$ cat src/rtl/wm_pkg.sv
// Shared types and helpers for the pipelined watermark insertion datapath.
package wm_pkg;

  typedef enum logic [1:0] {
    WM_NONE = 2'b00,
    WM_C    = 2'b01,
    WM_B    = 2'b10,
    WM_RSVD = 2'b11
  } wm_sym_e;

  localparam int unsigned COEF_FRAC_DEF = 8;
  localparam int unsigned COEF_W_DEF    = COEF_FRAC_DEF + 1;
  localparam logic [COEF_W_DEF-1:0] COEF_ONE  = 9'd256;
  localparam logic [COEF_W_DEF-1:0] COEF_ZERO = 9'd0;

  // Widest statistics counter the increment helper supports.
  localparam int unsigned CNT_MAX_W = 32;

  // Per-stage control sideband travelling alongside the pixel data.
  typedef struct packed {
    logic    valid;
    logic    last;
    wm_sym_e mode;
  } beat_ctl_t;

  // Saturating increment: sticks at max_val once reached.
  function automatic logic [CNT_MAX_W-1:0] sat_inc(input logic [CNT_MAX_W-1:0] cnt,
                                                   input logic [CNT_MAX_W-1:0] max_val);
    return (cnt >= max_val) ? max_val : cnt + CNT_MAX_W'(1);
  endfunction

endpackage

$ cat src/rtl/wm_insert_pipe_fx_mul.sv
// Registered unsigned pixel x Q1.FRAC_W coefficient multiply, fraction bits dropped.
module wm_fx_mul #(
  parameter int unsigned PIX_W  = 8,
  parameter int unsigned FRAC_W = 8,
  parameter int unsigned COEF_W = FRAC_W + 1
) (
  input  logic                              clk,
  input  logic                              rst_n,
  input  logic                              ce,
  input  logic [PIX_W-1:0]                  pix,
  input  logic [COEF_W-1:0]                 coef,
  output logic [PIX_W+COEF_W-FRAC_W-1:0]    prod
);

  localparam int unsigned FULL_W = PIX_W + COEF_W;
  localparam int unsigned OUT_W  = FULL_W - FRAC_W;

  always_ff @(posedge clk or negedge rst_n) begin
    if (!rst_n) begin
      prod <= '0;
    end else if (ce) begin
      prod <= OUT_W'((FULL_W'(pix) * FULL_W'(coef)) >> FRAC_W);
    end
  end

endmodule

$ cat src/rtl/wm_insert_pipe.sv
// Three-stage streaming watermark inserter: neighbour average, weighted products,
// saturating/wrapping sum, with last-beat sideband and emitted-beat statistics.
module wm_insert_pipe
  import wm_pkg::*;
#(
  parameter int unsigned PIX_W  = 8,
  parameter int unsigned FRAC_W = 8,
  parameter int unsigned COEF_W = FRAC_W + 1,
  parameter int unsigned SAT    = 1,
  parameter int unsigned CNT_W  = 24
) (
  input  logic              clk,
  input  logic              rst_n,
  input  logic              enable,
  input  logic [COEF_W-1:0] coef_a,
  input  logic [COEF_W-1:0] coef_b,
  input  logic [COEF_W-1:0] coef_c,
  input  logic              in_valid,
  output logic              in_ready,
  input  logic [PIX_W-1:0]  data1,
  input  logic [PIX_W-1:0]  data2,
  input  logic [PIX_W-1:0]  data3,
  input  logic [PIX_W-1:0]  data4,
  input  logic [1:0]        wm_data,
  input  logic              in_last,
  output logic              out_valid,
  input  logic              out_ready,
  output logic [PIX_W-1:0]  wm_im_data,
  output logic              out_last,
  input  logic              cnt_clr,
  output logic [CNT_W-1:0]  wm_count,
  output logic [CNT_W-1:0]  sat_count
);

  localparam int unsigned M_W   = PIX_W + COEF_W - FRAC_W;
  localparam int unsigned SUM_W = M_W + 1;
  localparam logic [SUM_W-1:0] PIX_MAX  = SUM_W'({PIX_W{1'b1}});
  localparam logic [CNT_W-1:0] CNT_ONES = '1;

  logic adv;
  logic accept;
  logic ready_en;
  logic out_hs;

  // Single global advance: the whole pipe moves unless the output is stalled.
  assign adv    = !out_valid || out_ready;
  assign in_ready = ready_en && adv;
  assign accept = in_valid && in_ready;
  assign out_hs = out_valid && out_ready;

  // Holds in_ready low until the first clock after reset release.
  always_ff @(posedge clk or negedge rst_n) begin
    if (!rst_n) begin
      ready_en <= 1'b0;
    end else begin
      ready_en <= 1'b1;
    end
  end

  // Stage 1 combinational: neighbour averaging, effective mode, host weight select.
  logic [PIX_W:0]    sum24_c;
  logic [PIX_W:0]    sum3a_c;
  logic [PIX_W-1:0]  avg1_c;
  logic [PIX_W-1:0]  avg2_c;
  wm_sym_e           mode_c;
  logic [COEF_W-1:0] coef_h_c;

  always_comb begin
    sum24_c  = {1'b0, data2} + {1'b0, data4};
    avg1_c   = PIX_W'(sum24_c >> 1);
    sum3a_c  = {1'b0, data3} + {1'b0, avg1_c};
    avg2_c   = PIX_W'(sum3a_c >> 1);
    mode_c   = enable ? wm_sym_e'(wm_data) : WM_NONE;
    coef_h_c = '0;
    case (mode_c)
      WM_C:    coef_h_c = coef_c;
      WM_B:    coef_h_c = coef_b;
      default: coef_h_c = '0;
    endcase
  end

  beat_ctl_t         s1_ctl;
  logic [PIX_W-1:0]  s1_data1;
  logic [PIX_W-1:0]  s1_avg2;
  logic [COEF_W-1:0] s1_coef_a;
  logic [COEF_W-1:0] s1_coef_h;

  always_ff @(posedge clk or negedge rst_n) begin
    if (!rst_n) begin
      s1_ctl    <= '0;
      s1_data1  <= '0;
      s1_avg2   <= '0;
      s1_coef_a <= '0;
      s1_coef_h <= '0;
    end else if (adv) begin
      s1_ctl    <= beat_ctl_t'{valid: accept, last: in_last, mode: mode_c};
      s1_data1  <= data1;
      s1_avg2   <= avg2_c;
      s1_coef_a <= coef_a;
      s1_coef_h <= coef_h_c;
    end
  end

  // Stage 2: both products registered inside the multipliers.
  logic [M_W-1:0]   m1;
  logic [M_W-1:0]   m2;
  beat_ctl_t        s2_ctl;
  logic [PIX_W-1:0] s2_data1;

  wm_fx_mul #(
    .PIX_W  (PIX_W),
    .FRAC_W (FRAC_W),
    .COEF_W (COEF_W)
  ) u_mul_host (
    .clk   (clk),
    .rst_n (rst_n),
    .ce    (adv),
    .pix   (s1_data1),
    .coef  (s1_coef_h),
    .prod  (m1)
  );

  wm_fx_mul #(
    .PIX_W  (PIX_W),
    .FRAC_W (FRAC_W),
    .COEF_W (COEF_W)
  ) u_mul_avg (
    .clk   (clk),
    .rst_n (rst_n),
    .ce    (adv),
    .pix   (s1_avg2),
    .coef  (s1_coef_a),
    .prod  (m2)
  );

  always_ff @(posedge clk or negedge rst_n) begin
    if (!rst_n) begin
      s2_ctl   <= '0;
      s2_data1 <= '0;
    end else if (adv) begin
      s2_ctl   <= s1_ctl;
      s2_data1 <= s1_data1;
    end
  end

  // Stage 3 combinational: sum, overflow, pass-through for non-watermark symbols.
  logic [SUM_W-1:0] sum_c;
  logic             ovf_c;
  logic             wm_c;
  logic [PIX_W-1:0] pix_c;

  always_comb begin
    sum_c = SUM_W'(m1) + SUM_W'(m2);
    ovf_c = 1'b0;
    wm_c  = 1'b0;
    pix_c = s2_data1;
    if (s2_ctl.mode == WM_C || s2_ctl.mode == WM_B) begin
      wm_c  = 1'b1;
      ovf_c = sum_c > PIX_MAX;
      if (SAT != 0 && ovf_c) begin
        pix_c = '1;
      end else begin
        pix_c = sum_c[PIX_W-1:0];
      end
    end
  end

  logic s3_wm;
  logic s3_ovf;

  always_ff @(posedge clk or negedge rst_n) begin
    if (!rst_n) begin
      out_valid  <= 1'b0;
      wm_im_data <= '0;
      out_last   <= 1'b0;
      s3_wm      <= 1'b0;
      s3_ovf     <= 1'b0;
    end else if (adv) begin
      out_valid  <= s2_ctl.valid;
      wm_im_data <= pix_c;
      out_last   <= s2_ctl.last;
      s3_wm      <= wm_c;
      s3_ovf     <= ovf_c;
    end
  end

  // Statistics over emitted beats; clear beats a same-cycle increment.
  always_ff @(posedge clk or negedge rst_n) begin
    if (!rst_n) begin
      wm_count  <= '0;
      sat_count <= '0;
    end else if (cnt_clr) begin
      wm_count  <= '0;
      sat_count <= '0;
    end else if (out_hs) begin
      if (s3_wm) begin
        wm_count <= CNT_W'(sat_inc(CNT_MAX_W'(wm_count), CNT_MAX_W'(CNT_ONES)));
      end
      if (s3_ovf) begin
        sat_count <= CNT_W'(sat_inc(CNT_MAX_W'(sat_count), CNT_MAX_W'(CNT_ONES)));
      end
    end
  end

endmodule

$ cat config.mk
export PLATFORM = asap7
export DESIGN_NAME = wm_insert_pipe
export DESIGN_NICKNAME = d
export VERILOG_FILES = /design/src/rtl/wm_pkg.sv /design/src/rtl/wm_insert_pipe_fx_mul.sv /design/src/rtl/wm_insert_pipe.sv
export SDC_FILE = /design/constraint.sdc
export NUM_CORES = 1
export LEC_CHECK = 0
export BUFFER_PORTS_ARGS = -buffer_cell BUFx2_ASAP7_75t_R
export CORE_UTILIZATION = 61
export CORNER = TC
export DETAILED_ROUTE_END_ITERATION = 6
export PLACE_DENSITY = 0.94
export SYNTH_ARGS = -nofsm -noshare
export SYNTH_HDL_FRONTEND = slang
export SYNTH_HIERARCHICAL = 1
export SYNTH_MINIMUM_KEEP_SIZE = 0
export SYNTH_SLANG_ARGS = --single-unit
$ cat constraint.sdc
# times in ps, capacitances in fF
create_clock -name clk -period 740 [get_ports clk]
set_clock_uncertainty 15 [all_clocks]
set_input_delay 74 -clock clk [delete_from_list [all_inputs] [get_ports clk]]
set_output_delay 74 -clock clk [all_outputs]
set_load 10 [all_outputs]
$ cat asap7_excerpts/config.mk
# Some lines of asap7/config.mk
# The design's config.mk overrides what is set with ?=.
export DONT_USE_CELLS          = *x1p*_ASAP7* *xp*_ASAP7*
export DONT_USE_CELLS          += SDF* ICG*
export IO_PLACER_H             ?= M4
export IO_PLACER_V             ?= M5
export MIN_ROUTING_LAYER       ?= M2
export MIN_CLK_ROUTING_LAYER   ?= M4
export MAX_ROUTING_LAYER       ?= M7
$ cat asap7_excerpts/tech.lef
# Some lines of asap7/lef/asap7_tech_1x_201209.lef
LAYER M2
  TYPE ROUTING ;
  DIRECTION HORIZONTAL ;
  WIDTH 0.018 ;
  PITCH 0.045 0.036 ;
END M2
LAYER M3
  TYPE ROUTING ;
  DIRECTION VERTICAL ;
  PITCH 0.036 ;
  WIDTH 0.018 ;
END M3
LAYER M4
  TYPE ROUTING ;
  DIRECTION HORIZONTAL ;
  PITCH 0.048 ;
  WIDTH 0.024 ;
END M4
LAYER M5
  TYPE ROUTING ;
  DIRECTION VERTICAL ;
  PITCH 0.048 ;
  WIDTH 0.024 ;
END M5
LAYER M6
  TYPE ROUTING ;
  DIRECTION HORIZONTAL ;
  PITCH 0.064 ;
  WIDTH 0.032 ;
END M6
LAYER M7
  TYPE ROUTING ;
  DIRECTION VERTICAL ;
  PITCH 0.064 ;
  WIDTH 0.032 ;
  TYPE ROUTING ;
  DIRECTION VERTICAL ;
END M7
# Some lines of asap7/lef/asap7sc7p5t_28_R_1x_220121a.lef
SITE asap7sc7p5t
  CLASS CORE ;
  SIZE 0.054 BY 0.270 ;
END asap7sc7p5t
$ cat asap7_excerpts/setRC.tcl
# Some lines of asap7/setRC.tcl
# kohm/um and fF/um, for estimates until the routed wires are extracted.
set_layer_rc -layer M2 -resistance 4.62311E-02 -capacitance 1.84542E-01
set_layer_rc -layer M3 -resistance 3.63251E-02 -capacitance 1.53955E-01
set_layer_rc -layer M4 -resistance 2.03083E-02 -capacitance 1.89434E-01
set_layer_rc -layer M5 -resistance 1.93005E-02 -capacitance 1.71593E-01
set_layer_rc -layer M6 -resistance 1.18619E-02 -capacitance 1.76146E-01
set_layer_rc -layer M7 -resistance 1.25311E-02 -capacitance 1.47030E-01
set_wire_rc -signal -resistance 3.23151E-02 -capacitance 1.73323E-01
set_wire_rc -clock -resistance 5.13971E-02 -capacitance 1.44549E-01
$ cat asap7_excerpts/cells.lib
/* Excerpt of the cell library that the flow read, with its values unchanged. It holds, for a
   selection of cell families, the type with the most instances after synthesis (run 1). Some cells
   of the worst setup path after layout (run 1) are included. Some of that path's arcs have their
   delay table, in full. Where several tables fit an arc's edges, the slowest sets its delay; tables
   that set no delay on this path are left out. Further tables are examples, with their first few
   index points only. All files have the units and conditions of the first. Other cells, attributes
   and tables are omitted. */
/* asap7/lib/NLDM/asap7sc7p5t_AO_RVT_TT_nldm_211120.lib.gz */
library (asap7sc7p5t_AO_RVT_TT_nldm_211120) {
  delay_model : table_lookup;
  capacitive_load_unit (1,ff);
  leakage_power_unit : "1pW";
  time_unit : "1ps";
  voltage_unit : "1V";
  nom_temperature : 25;
  nom_voltage : 0.7;
  operating_conditions (PVT_0P7V_25C) {
    process : 1;
    temperature : 25;
    voltage : 0.7;
  }
  cell (AO21x1_ASAP7_75t_R) {
    area : 0.08748;
    leakage_power () {
      value : 121.333;
    }
    pin (Y) {
      direction : output;
      function : "(A1 * A2) + (B)";
    }
    pin (A1) {
      direction : input;
      capacitance : 0.556025;
    }
    pin (A2) {
      direction : input;
      capacitance : 0.57002;
    }
    pin (B) {
      direction : input;
      capacitance : 0.570737;
    }
  }
}
/* asap7/lib/NLDM/asap7sc7p5t_INVBUF_RVT_TT_nldm_220122.lib.gz */
library (asap7sc7p5t_INVBUF_RVT_TT_nldm_211120) {
  cell (INVx1_ASAP7_75t_R) {
    area : 0.04374;
    leakage_power () {
      value : 51.1588;
    }
    pin (Y) {
      direction : output;
      function : "!A";
    }
    pin (A) {
      direction : input;
      capacitance : 0.619928;
    }
  }
}
/* asap7/lib/NLDM/asap7sc7p5t_OA_RVT_TT_nldm_211120.lib.gz */
library (asap7sc7p5t_OA_RVT_TT_nldm_211120) {
  lu_table_template (delay_template_7x7_x1) {
    variable_1 : input_net_transition;
    variable_2 : total_output_net_capacitance;
  }
  cell (OA21x2_ASAP7_75t_R) {
    area : 0.10206;
    pin (Y) {
      direction : output;
      function : "(A1 * B) + (A2 * B)";
      timing () {
        related_pin : "A2";
        timing_sense : positive_unate;
        timing_type : combinational;
        cell_rise (delay_template_7x7_x1) {
          index_1 ("5, 10, 20, 40, 80, 160, 320");
          index_2 ("1.44, 2.88, 5.76, 11.52, 23.04, 46.08, 92.16");
          values ( \
            "20.4887, 24.1613, 30.5242, 42.2934, 65.2524, 110.895, 202.052", \
            "21.9589, 25.6327, 31.9927, 43.7654, 66.7226, 112.372, 203.535", \
            "25.0815, 28.7889, 35.1427, 46.9353, 69.8954, 115.543, 206.698", \
            "30.4579, 34.2161, 40.6171, 52.3912, 75.3931, 120.895, 212.078", \
            "37.5219, 41.3087, 47.7612, 59.6693, 82.7728, 128.479, 219.645", \
            "46.9983, 50.9958, 57.5729, 69.4294, 92.5003, 138.457, 229.699", \
            "59.203, 63.6629, 70.8794, 82.654, 105.725, 151.373, 243.092" \
          );
        }
      }
    }
    pin (A1) {
      direction : input;
      capacitance : 0.554684;
    }
    pin (A2) {
      direction : input;
      capacitance : 0.584891;
    }
    pin (B) {
      direction : input;
      capacitance : 0.572654;
    }
  }
}
/* asap7/lib/NLDM/asap7sc7p5t_SEQ_RVT_TT_nldm_220123.lib */
library (asap7sc7p5t_SEQ_RVT_TT_nldm_220123) {
  power_lut_template (passive_power_template_7x1) {
    variable_1 : input_transition_time;
  }
  cell (DFFASRHQNx1_ASAP7_75t_R) {
    area : 0.37908;
    leakage_power () {
      value : 288.555;
    }
    pin (QN) {
      direction : output;
      function : "IQN";
    }
    pin (CLK) {
      direction : input;
      capacitance : 0.462899;
      internal_power () {
        when : "(!D * !RESETN * !SETN * !QN)";
        rise_power (passive_power_template_7x1) {
          index_1 ("5, 10");
          values ( \
            "0.267014, 0.264108" \
          );
        }
      }
    }
    pin (D) {
      direction : input;
      capacitance : 0.561679;
    }
    pin (RESETN) {
      direction : input;
      capacitance : 0.73979;
    }
    pin (SETN) {
      direction : input;
      capacitance : 1.07945;
    }
    ff (IQN,IQNN) {
      clear : "!SETN";
      clocked_on : "CLK";
      next_state : "!D";
      preset : "!RESETN";
    }
  }
}
/* asap7/lib/NLDM/asap7sc7p5t_SIMPLE_RVT_TT_nldm_211120.lib.gz */
library (asap7sc7p5t_SIMPLE_RVT_TT_nldm_211120) {
  lu_table_template (delay_template_7x7_x1) {
    variable_1 : input_net_transition;
    variable_2 : total_output_net_capacitance;
  }
  power_lut_template (power_template_7x7_x1) {
    variable_1 : input_transition_time;
    variable_2 : total_output_net_capacitance;
  }
  cell (AND2x2_ASAP7_75t_R) {
    area : 0.08748;
    leakage_power () {
      value : 149.786;
    }
    pin (Y) {
      direction : output;
      function : "(A * B)";
      internal_power () {
        related_pin : "B";
        rise_power (power_template_7x7_x1) {
          index_1 ("5, 10");
          index_2 ("1.44, 2.88");
          values ( \
            "0.175097, 0.183024", \
            "0.171715, 0.179555" \
          );
        }
      }
    }
    pin (A) {
      direction : input;
      capacitance : 0.483326;
    }
    pin (B) {
      direction : input;
      capacitance : 0.526322;
    }
  }
  cell (XOR2x2_ASAP7_75t_R) {
    area : 0.16038;
    pin (Y) {
      direction : output;
      function : "(A * !B) + (!A * B)";
      timing () {
        related_pin : "A";
        timing_sense : positive_unate;
        timing_type : combinational;
        when : "!B";
        cell_fall (delay_template_7x7_x1) {
          index_1 ("5, 10, 20, 40, 80, 160, 320");
          index_2 ("1.44, 2.88, 5.76, 11.52, 23.04, 46.08, 92.16");
          values ( \
            "26.1759, 29.8043, 35.7132, 45.9602, 65.1221, 102.716, 177.642", \
            "27.5639, 31.1877, 37.0978, 47.3571, 66.5034, 104.11, 179.029", \
            "30.7629, 34.3756, 40.287, 50.5458, 69.7226, 107.319, 182.252", \
            "37.2892, 40.904, 46.8308, 57.1119, 76.2887, 113.86, 188.787", \
            "47.2866, 51.0769, 57.1851, 67.6485, 86.8907, 124.51, 199.455", \
            "60.94, 65.0795, 71.4726, 82.0373, 101.366, 139.153, 214.097", \
            "79.6934, 84.3807, 91.3588, 102.344, 121.768, 159.486, 234.448" \
          );
        }
      }
    }
    pin (A) {
      direction : input;
      capacitance : 0.920837;
    }
    pin (B) {
      direction : input;
      capacitance : 0.972031;
    }
  }
}
## After elaboration in Yosys (flattened, before gate mapping)

Cells that the tools add are included.

- Reductions and logical operators: 11
- Magnitude comparators: 3
- Add/subtract/negate cells: 5
- $mul: 2
- Muxes and demuxes: 14
- Equal/unequal tests: 4

Operator list:

| operator | count |
|---|---|
| 24-bit two-way mux | 8 |
| 24-bit by 1-bit adder with 24-bit output (second input constant) | 2 |
| 24-bit greater-or-equal comparator (second input constant) | 2 |
| 8-bit by 9-bit multiplier with 17-bit output | 2 |
| 8-bit by 8-bit adder with 9-bit output | 2 |
| 9-bit case mux with 2 select lines | 1 |
| 8-bit two-way mux | 2 |
| 9-bit by 9-bit adder with 10-bit output | 1 |
| 10-bit by 8-bit greater-than comparator with 1-bit output (second input constant) | 1 |
| 2-bit nonzero test | 3 |
| 2-bit by 1-bit equality test with 1-bit output (second input constant) | 2 |
| 2-bit equality test (second input constant) | 2 |
| 2-bit AND reduction | 2 |
| 1-bit logical AND | 3 |
| 1-bit logical OR | 2 |
| 1-bit two-way mux | 2 |
| 2-bit two-way mux | 1 |
| 1-bit zero test | 1 |

- Output and inout bits: 59
- Register bits after elaboration: 129
- Input port bits: 68

## Logic depth before layout (Yosys ltp)

Gate-level depths: netlist (run 1).

- Word-level depth: 5
- Mapped depth: 17

## Cells and area by module

Netlist (run 1), hierarchy kept.

Modules (own cells, without submodules):

| module | times used | area each (um^2) | cells each |
|---|---|---|---|
| wm_insert_pipe | 1 | 102.366 | 771 |
| wm_fx_mul | 2 | 39.453 | 347 |

## Worst setup path before layout (run 1)

OpenSTA, ideal clock, no wires.

- Path type: reg-to-reg
- From: register s1_data1[6]
- To: register u_mul_host.prod[6]
- Setup time: 26.4 ps
- Slack: 101.4 ps
- Cell stages (with the launch flop): 17
- Arrival: 597.2 ps
- Clock period less this slack: 638.6 ps
- Data required time: 698.6 ps
- Path through: DFFASRHQNx1 > INVx1 > BUFx2 > AND2x2 > XNOR2x2 > XNOR2x2 > FAx1 > INVx1 > FAx1 > INVx1 > FAx1 > XOR2x2 > AND2x2 > AO32x1 > BUFx6f > OA211x2 > AOI211x1

- Word-level cells in the longest chain between the ends: 1

Ends and longest elaborated chain:

| what | line | source |
|---|---|---|
| from (decl) | wm_insert_pipe.sv:83 | `logic [PIX_W-1:0] s1_data1;` |
| from (signal assigned) | wm_insert_pipe.sv:97 | `s1_data1 <= data1;` |
| 8-bit by 9-bit multiplier with 17-bit output | wm_insert_pipe_fx_mul.sv:22 | `prod <= OUT_W'((FULL_W'(pix) * FULL_W'(coef)) >> FRAC_W);` |
| to (signal assigned) | wm_insert_pipe_fx_mul.sv:22 |  |
| to (decl) | wm_insert_pipe_fx_mul.sv:12 | `output logic [PIX_W+COEF_W-FRAC_W-1:0] prod` |

No other way between the ends.
A chain may end at the register's enable or synchronous reset.

## Final worst setup path (run 1)

- From: register s1_avg2[6]
- To: register u_mul_avg.prod[2]

- Word-level cells in the longest chain between the ends: 1

Ends and longest elaborated chain:

| what | line | source |
|---|---|---|
| from (decl) | wm_insert_pipe.sv:84 | `logic [PIX_W-1:0] s1_avg2;` |
| from (signal assigned) | wm_insert_pipe.sv:98 | `s1_avg2 <= avg2_c;` |
| 8-bit by 9-bit multiplier with 17-bit output | wm_insert_pipe_fx_mul.sv:22 |  |
| to (signal assigned) | wm_insert_pipe_fx_mul.sv:22 |  |
| to (decl) | wm_insert_pipe_fx_mul.sv:12 |  |

No other way between the ends.

## Use of the excerpt's cells after synthesis (run 1)

Cells by type:

| library cell | count | area of all instances (um^2) |
|---|---|---|
| INVx1 | 293 | 12.816 |
| AND2x2 | 174 | 15.222 |
| DFFASRHQNx1 | 129 | 48.901 |
| AO21x1 | 94 | 8.223 |
| OA21x2 | 45 | 4.593 |
| XOR2x2 | 27 | 4.330 |
| types not in the excerpt (42) | 703 | 87.188 |
| total | 1465 | 181.273 |

## Slew, load and delay along the final worst setup path (run 1)

With extracted wires. A load is pins plus wire; the timer also models wire resistance, so a delay can differ from the table's value at that load.

- Path type: reg-to-reg
- Clock arrival at the launching flip-flop: 84.4 ps

Arcs:

| library cell | pins | transitions | wire delay to the input (ps) | input transition (ps) | fanout | load (fF) | arc delay (ps) |
|---|---|---|---|---|---|---|---|
| DFFASRHQNx1 | CLK to QN | rise to fall | 0.0 | 14.6 | 1 | 0.79 | 56.1 |
| INVx1 | A to Y | fall to rise | 0.1 | 21.4 | 13 | 8.65 | 43.6 |
| AND2x2 | A to Y | rise to rise | 2.0 | 82.2 | 2 | 2.20 | 34.7 |
| XNOR2x2 | A to Y | rise to fall | 0.1 | 16.6 | 1 | 0.98 | 36.3 |
| XNOR2x2 | B to Y | fall to rise | 0.1 | 10.3 | 1 | 2.03 | 31.1 |
| FAx1 | B to SN | rise to fall | 0.0 | 15.1 | 1 | 0.93 | 43.5 |
| INVx1 | A to Y | fall to rise | 0.1 | 32.5 | 1 | 2.22 | 22.3 |
| FAx1 | B to SN | rise to fall | 0.3 | 27.7 | 1 | 0.66 | 42.4 |
| INVx1 | A to Y | fall to rise | 0.0 | 25.5 | 1 | 2.22 | 20.1 |
| FAx1 | B to SN | rise to fall | 0.2 | 25.7 | 6 | 5.28 | 125.8 |
| XOR2x2 | A to Y | fall to fall | 0.7 | 156.2 | 2 | 1.48 | 60.4 |
| AND2x2 | A to Y | fall to fall | 0.1 | 16.2 | 1 | 0.65 | 22.3 |
| AO32x1 | A3 to Y | fall to fall | 0.1 | 7.4 | 6 | 5.31 | 47.9 |
| XOR2x2 | B to Y | fall to rise | 0.5 | 43.6 | 1 | 0.70 | 42.4 |
| OA21x2 | A2 to Y | rise to rise | 0.1 | 10.1 | 1 | 0.65 | 20.0 |

- Arrival: 737.6 ps
- Data required time: 789.5 ps
- Slack: 51.8 ps

==> results.toml, run 1 <==
[timing]
finalCriticalPeriod_ps = 688
rsz0062_at_grt = "no"
setup_tns_ps = 0
tightest_slew_ps = 301
period_share = 0.930
fmax_mhz = 1450
setup_viol = 0
report.final.slew_viol_count = 0
fin_ws_ps = 51.8
max_slew_margin = 0.0585
holdWs_ps = 6.35
hold_viol = 0

[setup_path]
cp.required_ps = 789
startpoint_type = "flop"
path_class = "reg -> reg"
crit_path_end = "u_mul_avg/prod[2]"
worst-path-max-fanout = 13
r2r-start = "s1_avg2[6]"
end_kind = "flop"
worst_ep_arrival_time_ps = 738
r2r_cells = 14
r2r_end = "u_mul_avg/prod[2]"
r2r_slack_ps = 52
startpoint = "s1_avg2[6]"

[grt]
overflow = 0
grt_first_pass_wirelength_mm = 5.75
grt_max_degree = 121
grt_use_total = 0.115
first_global_vias = 12500

[cts]
root_buffer = "BUFx4"
cts_made_buffers = 17
clkSlewWorstSetupHoldPaths_ps = 15
h-tree-depth = 4
cts_tree = "done"
cts_sinks = 129
cts_resized = 0
clkLatencyLatePin_ps = 85
clk_path_buf_depth = 2

[pwr]
power_density_nw_per_um2 = 12200
switching_power_mw = 1.17
max-vdd-ir-drop_mv = 8.19
p_comb_frac = 0.801
p_seq_frac = 0.111
p_clk_frac = 0.088
p_int_mw = 1.29
p_leak_nw = 147
power_mw = 2.46
swShare = 0.476

[place]
place_ws_ps = 50.4
globalplace.congestion = 0.560
post_dp_cell_area_um2 = 195
dpl.hpwl_mm = 2.66
dp.cells = 1785
port_buffers = 126

[die]
fp-row-count = 63
ios = 127
die_width_um = 19.2
dieArea_um2 = 370
core_um2 = 292
start_util = 0.621
die_y_um = 19.2

[routing]
drc = 0
vias = 13400
wirelength_mm = 3.42
ant_nets = 0
drt_iter0_markers = 448
vias_per_cell = 7.27
firstDrtPassIters = 5
wl_per_cell_um = 1.86

[layout]
final_nets = 1846
drive_gt1_frac = 0.360
final_core_util = 0.690
stdcell_count = 1837
n_fill_cell = 1287
final_area_um2 = 201
seqCellArea_um2 = 48.9
multi_input_area_um2 = 114
area_growth_pct = 11.1
antenna-diode-count = 0

[synth]
syn_inst = 1465
postSynth.asyncResetShare = 1.00
netlist_area_um2 = 181
ys_ff_latch = 129
synth_ff_type = "DFFASRHQNx1"
ys_seq_area_frac = 0.270
ys_types = 48
yosysWarnings = 34
syn_avg_cell_area_um2 = 0.124

[min_path]
hold_path_startpoint = "in_valid"
hp-class = "in -> reg"

[outcome]
status = "finished clean"

[flow_run]
maxCapViolations = 0
-- how the worst min path moves through the flow --
stage | slack [ps] | endpoint | cells past startpoint
finish | 6 | s1_ctl[3] | 4
global route | 3 | s1_ctl[3] | 4
CTS | 2 | s1_ctl[3] | 4
detailed placement | 40 | out_valid | 1
global placement | 39 | out_valid | 1
floorplan | 38 | out_last | 0
-- worst max-delay path, stage by stage, from the launching register on --
cell and delay (ps):
DFFASRHQNx1 56, INVx1 44, AND2x2 35, XNOR2x2 36, XNOR2x2 31, FAx1 44
INVx1 22, FAx1 42, INVx1 20, FAx1 126, XOR2x2 60, AND2x2 22
AO32x1 48, XOR2x2 42, OA21x2 20
-- cells in the final DEF (no fill, tap or decap), types with 58 or more instances in the layout --
cell type      n
AO21x1        94
AND2x2       174
NAND2x1       58
OR3x1         62
BUFx2        146
XNOR2x2       58
DFFASRHQNx1  129
FAx1          79
INVx1        292
TIEHIx1      130
-- registers in the layout (all words and copies together), names as in the netlist, 9 cells and up --
| name | cells |
|---|---|
| s1_coef_h | 9 |
| wm_count | 24 |
| s1_coef_a | 9 |
| sat_count | 24 |
| u_mul_host/prod | 9 |
| u_mul_avg/prod | 9 |
-- synth_stat cells, types with 3 or more instances --
cell type	number	area [um2]
AO22x1	9	1.18
TIEHIx1	3	0.131
OR2x2	31	2.71
AOI211x1	8	1.40
XNOR2x1	4	0.700
AO211x2	5	1.17
BUFx6f	11	1.60
AND2x2	174	15.2
FAx1	79	16.1
OA211x2	37	4.32
BUFx2	51	3.72
AO21x1	94	8.22
OR3x1	62	5.42
AOI21x1	19	2.22
XOR2x2	27	4.33
AND3x1	39	3.41
NOR2x1	44	3.85
AO32x1	10	1.17
AND4x1	6	0.612
INVx1	293	12.8
DFFASRHQNx1	129	48.9
AOI221x1	3	0.612
OAI22x1	3	0.437
OR5x1	7	0.816
MAJx2	29	3.81
OA22x2	5	0.729
OA21x2	45	4.59
AO221x1	33	4.81
XNOR2x2	58	9.30
AO31x2	4	0.933
OA221x2	4	0.933
NOR3x1	6	0.962
AND2x4	4	0.583
OR4x1	17	1.74
NAND2x1	58	5.07
OAI21x1	37	4.32
-- what timing repair did --
| action | CTS | global route |
|---|---|---|
| hold buffers | 20 | 1 |
| setup buffers | 0 | 0 |
| endpoints found under the hold margin | 27 | 7 |
-- cell type report --
| class | count | share of cell area |
|---|---|---|
| clock buffer | 22 | 0.0214 |
| timing repair buffer | 151 | 0.0553 |
| tie | 130 | 0.0282 |
| tap | 126 | 0.0182 |
| multi-input combinational | 977 | 0.566 |
| inverter | 293 | 0.0638 |
| clock inverter | 9 | 0.00434 |
| sequential | 129 | 0.243 |
-- layer usage --
layer	track usage	wire, um	up-vias
M1	-	-	4948
M2	0.257	1100	7322
M3	0.250	1810	1019
M4	0.0352	466	65
M5	0.0169	41	0
M6	0	0	0
M7	0	0	-
-- power groups by stage --
stage          sequential, mW  clock, mW  combinational, mW
2_1_floorplan           0.272          0               1.83
3_3_place_gp            0.276          0               1.92
3_5_place_dp            0.277          0               1.96
4_1_cts                 0.274      0.217               1.97
5_1_grt                 0.276      0.224               2.06
6_report                0.274      0.216               1.97
-- logic make-up after synthesis --
kind of cell / Yosys count / share of synthesized area
xor+xnor: 89 / 0.0791
fa+ha+maj: 108 / 0.110
other cells: 3 / 0.000724
buf+inv: 356 / 0.101
compound gates: 324 / 0.211
simple gates: 456 / 0.229
flops: 129 / 0.270
Power figures use the tool's default switching activity.
==> run 2, diff against run 1 <==
Settings changed: REMOVE_ABC_BUFFERS set to 1.
Clock period 740 ps to 700 ps, I/O delays scaled along.
==> results.toml, run 2 (synthesized netlist as in run 1, its figures left out) <==
[routing]
drc = 0
m2_length_mm = 1.17
drt_iter0_markers = 433
wl_per_cell_um = 1.87
m3_length_mm = 1.81
ant_nets = 0
firstDrtPassIters = 4
vias = 13400
dr_wl_m4_um = 429
wirelength_mm = 3.47
vias_per_cell = 7.25

[timing]
holdWs_ps = -2.36
report.final.slew_viol_count = 0
period_share = 0.970
max_slew_margin = 0.131
tightest_slew_ps = 278
hold_viol = 2
finalCriticalPeriod_ps = 679
fmax_mhz = 1470
setup_viol = 0

[cts]
cts_sinks = 129
clk_path_buf_depth = 2
clkSlewWorstSetupHoldPaths_ps = 16
root_buffer = "BUFx4"
cts_tree = "done"
cts_resized = 0
h-tree-depth = 4
cts_made_buffers = 17
clkLatencyLatePin_ps = 86

[pwr]
switching_power_mw = 1.27
power_mw = 2.69
p_comb_frac = 0.804
p_seq_frac = 0.108
p_int_mw = 1.42
p_leak_nw = 149
power_density_nw_per_um2 = 13300
max-vdd-ir-drop_mv = 8.58
swShare = 0.471
p_clk_frac = 0.088

[layout]
layout_commonest_cell = "INVx1"
final_core_util = 0.694
stdcell_count = 1852
final_nets = 1860
final_cell_mix = "INVx1, AND2x2, BUFx2, TIEHIx1, DFFASRHQNx1"
antenna-diode-count = 0
multi_input_area_um2 = 114
drive_gt1_frac = 0.366
seqCellArea_um2 = 48.9
largestRegisters = "sat_count (24), wm_count (24)"
n_fill_cell = 1301
area_growth_pct = 11.9

[place]
globalplace.congestion = 0.567
dp.cells = 1792
dpl.hpwl_mm = 2.64
port_buffers = 126

[setup_path]
end_kind = "flop"
path_class = "reg -> reg"
worst-path-max-fanout = 9
cp_slowest_stage_delay_ps = 79
startpoint_type = "flop"
slowest_stage = "FAx1"
crit_chain = "INVx1 > AND2x2 > FAx1 > INVx1 > FAx1 > INVx1 > FAx1 > INVx1 > FAx1 > XOR2x2 > NAND2x1 > OR3x1 > NAND2x1 > AND3x1 > AO211x2 > OA211x2"
cp.required_ps = 749
worst_ep_arrival_time_ps = 728

[outcome]
status = "finished with violations"
failed_checks = "negative hold slack"

[min_path]
hp-class = "in -> async"

[grt]
overflow = 0
grt_use_total = 0.116
grt_first_pass_wirelength_mm = 5.78
first_global_vias = 12400
grt_max_degree = 93

[die]
core_um2 = 292
fp-row-count = 63
dieArea_um2 = 370
die_y_um = 19.2
ios = 127
die_width_um = 19.2
start_util = 0.621

[flow_run]
maxCapViolations = 0
## run 2: cell types whose count changed in the layout (fill, tap and decap cells not counted), moves of 2 or more
cell / previous run / this run
INVx6: 3 / 1
BUFx10: 18 / 20
INVx5: 0 / 3
BUFx3: 4 / 20
INVx4: 6 / 2
INVx3: 1 / 4
BUFx2: 146 / 144
## run 2: critical path, delay by kind of cell (launching register included)
kind	cells	cell delay (ps)
fa+ha+maj	4	232
flops	1	66
buf+inv	4	101
compound gates	2	55
xor+xnor	1	56
simple gates	5	131
## run 2: final cells by class
cell class / count / share of cell area
Tap cell: 126 / 0.0181
Sequential cell: 129 / 0.241
Tie cell: 130 / 0.0280
Multi-Input combinational cell: 977 / 0.562
Timing Repair Buffer: 165 / 0.0609
Clock buffer: 23 / 0.0224
Clock inverter: 9 / 0.00403
Inverter: 293 / 0.0633
## run 2: power by group through the flow
stage	Sequential, mW	Combinational [mW]	Clock [mW]
finish	0.290	2.16	0.238
global route	0.292	2.25	0.246
CTS	0.290	2.07	0.238
detailed placement	0.293	2.06	0
global placement	0.292	2.02	0
floorplan	0.287	1.88	0
## run 2: worst paths after layout
check                                 from                end  slack [ps]  cells after the start
worst min-delay path                 rst_n      sat_count[22]          -2                      1
worst min register to register   s2_ctl[3]          out_valid          39                      1
worst max-delay path            s1_avg2[4]  u_mul_avg/prod[7]          21                     16
worst max register to register  s1_avg2[4]  u_mul_avg/prod[7]          21                     16
min in group clk                wm_data[0]          s1_ctl[0]           4                      3
max in group asynchronous            rst_n  u_mul_avg/prod[0]         514                      2
## run 2: repair_timing
item	CTS	global route
endpoints found under the hold margin	19	0
hold buffers	19	0
setup buffers	0	9
endpoints found under the setup margin	0	12
## run 2: metal layers
metal | part of all wire | GRT usage
M2 | 0.34 | 0.269
M4 | 0.12 | 0.0303
M7 | 0.0023 | 0.00230
M5 | 0.014 | 0.0191
M6 | 0 | 0
M3 | 0.52 | 0.245
## run 2: through the flow
stage          area [um2]  worst slack [ps]  hold slack [ps]  TNS [ps]
2_1_floorplan         181              -182             33.8     -3098
3_5_place_dp          195              15.5             39.7         0
3_3_place_gp          195              40.1             39.3         0
4_1_cts               202              12.5             3.27         0
6_report              203              21.2            -2.36         0
5_1_grt               203             -1.63            0.109     -3.23
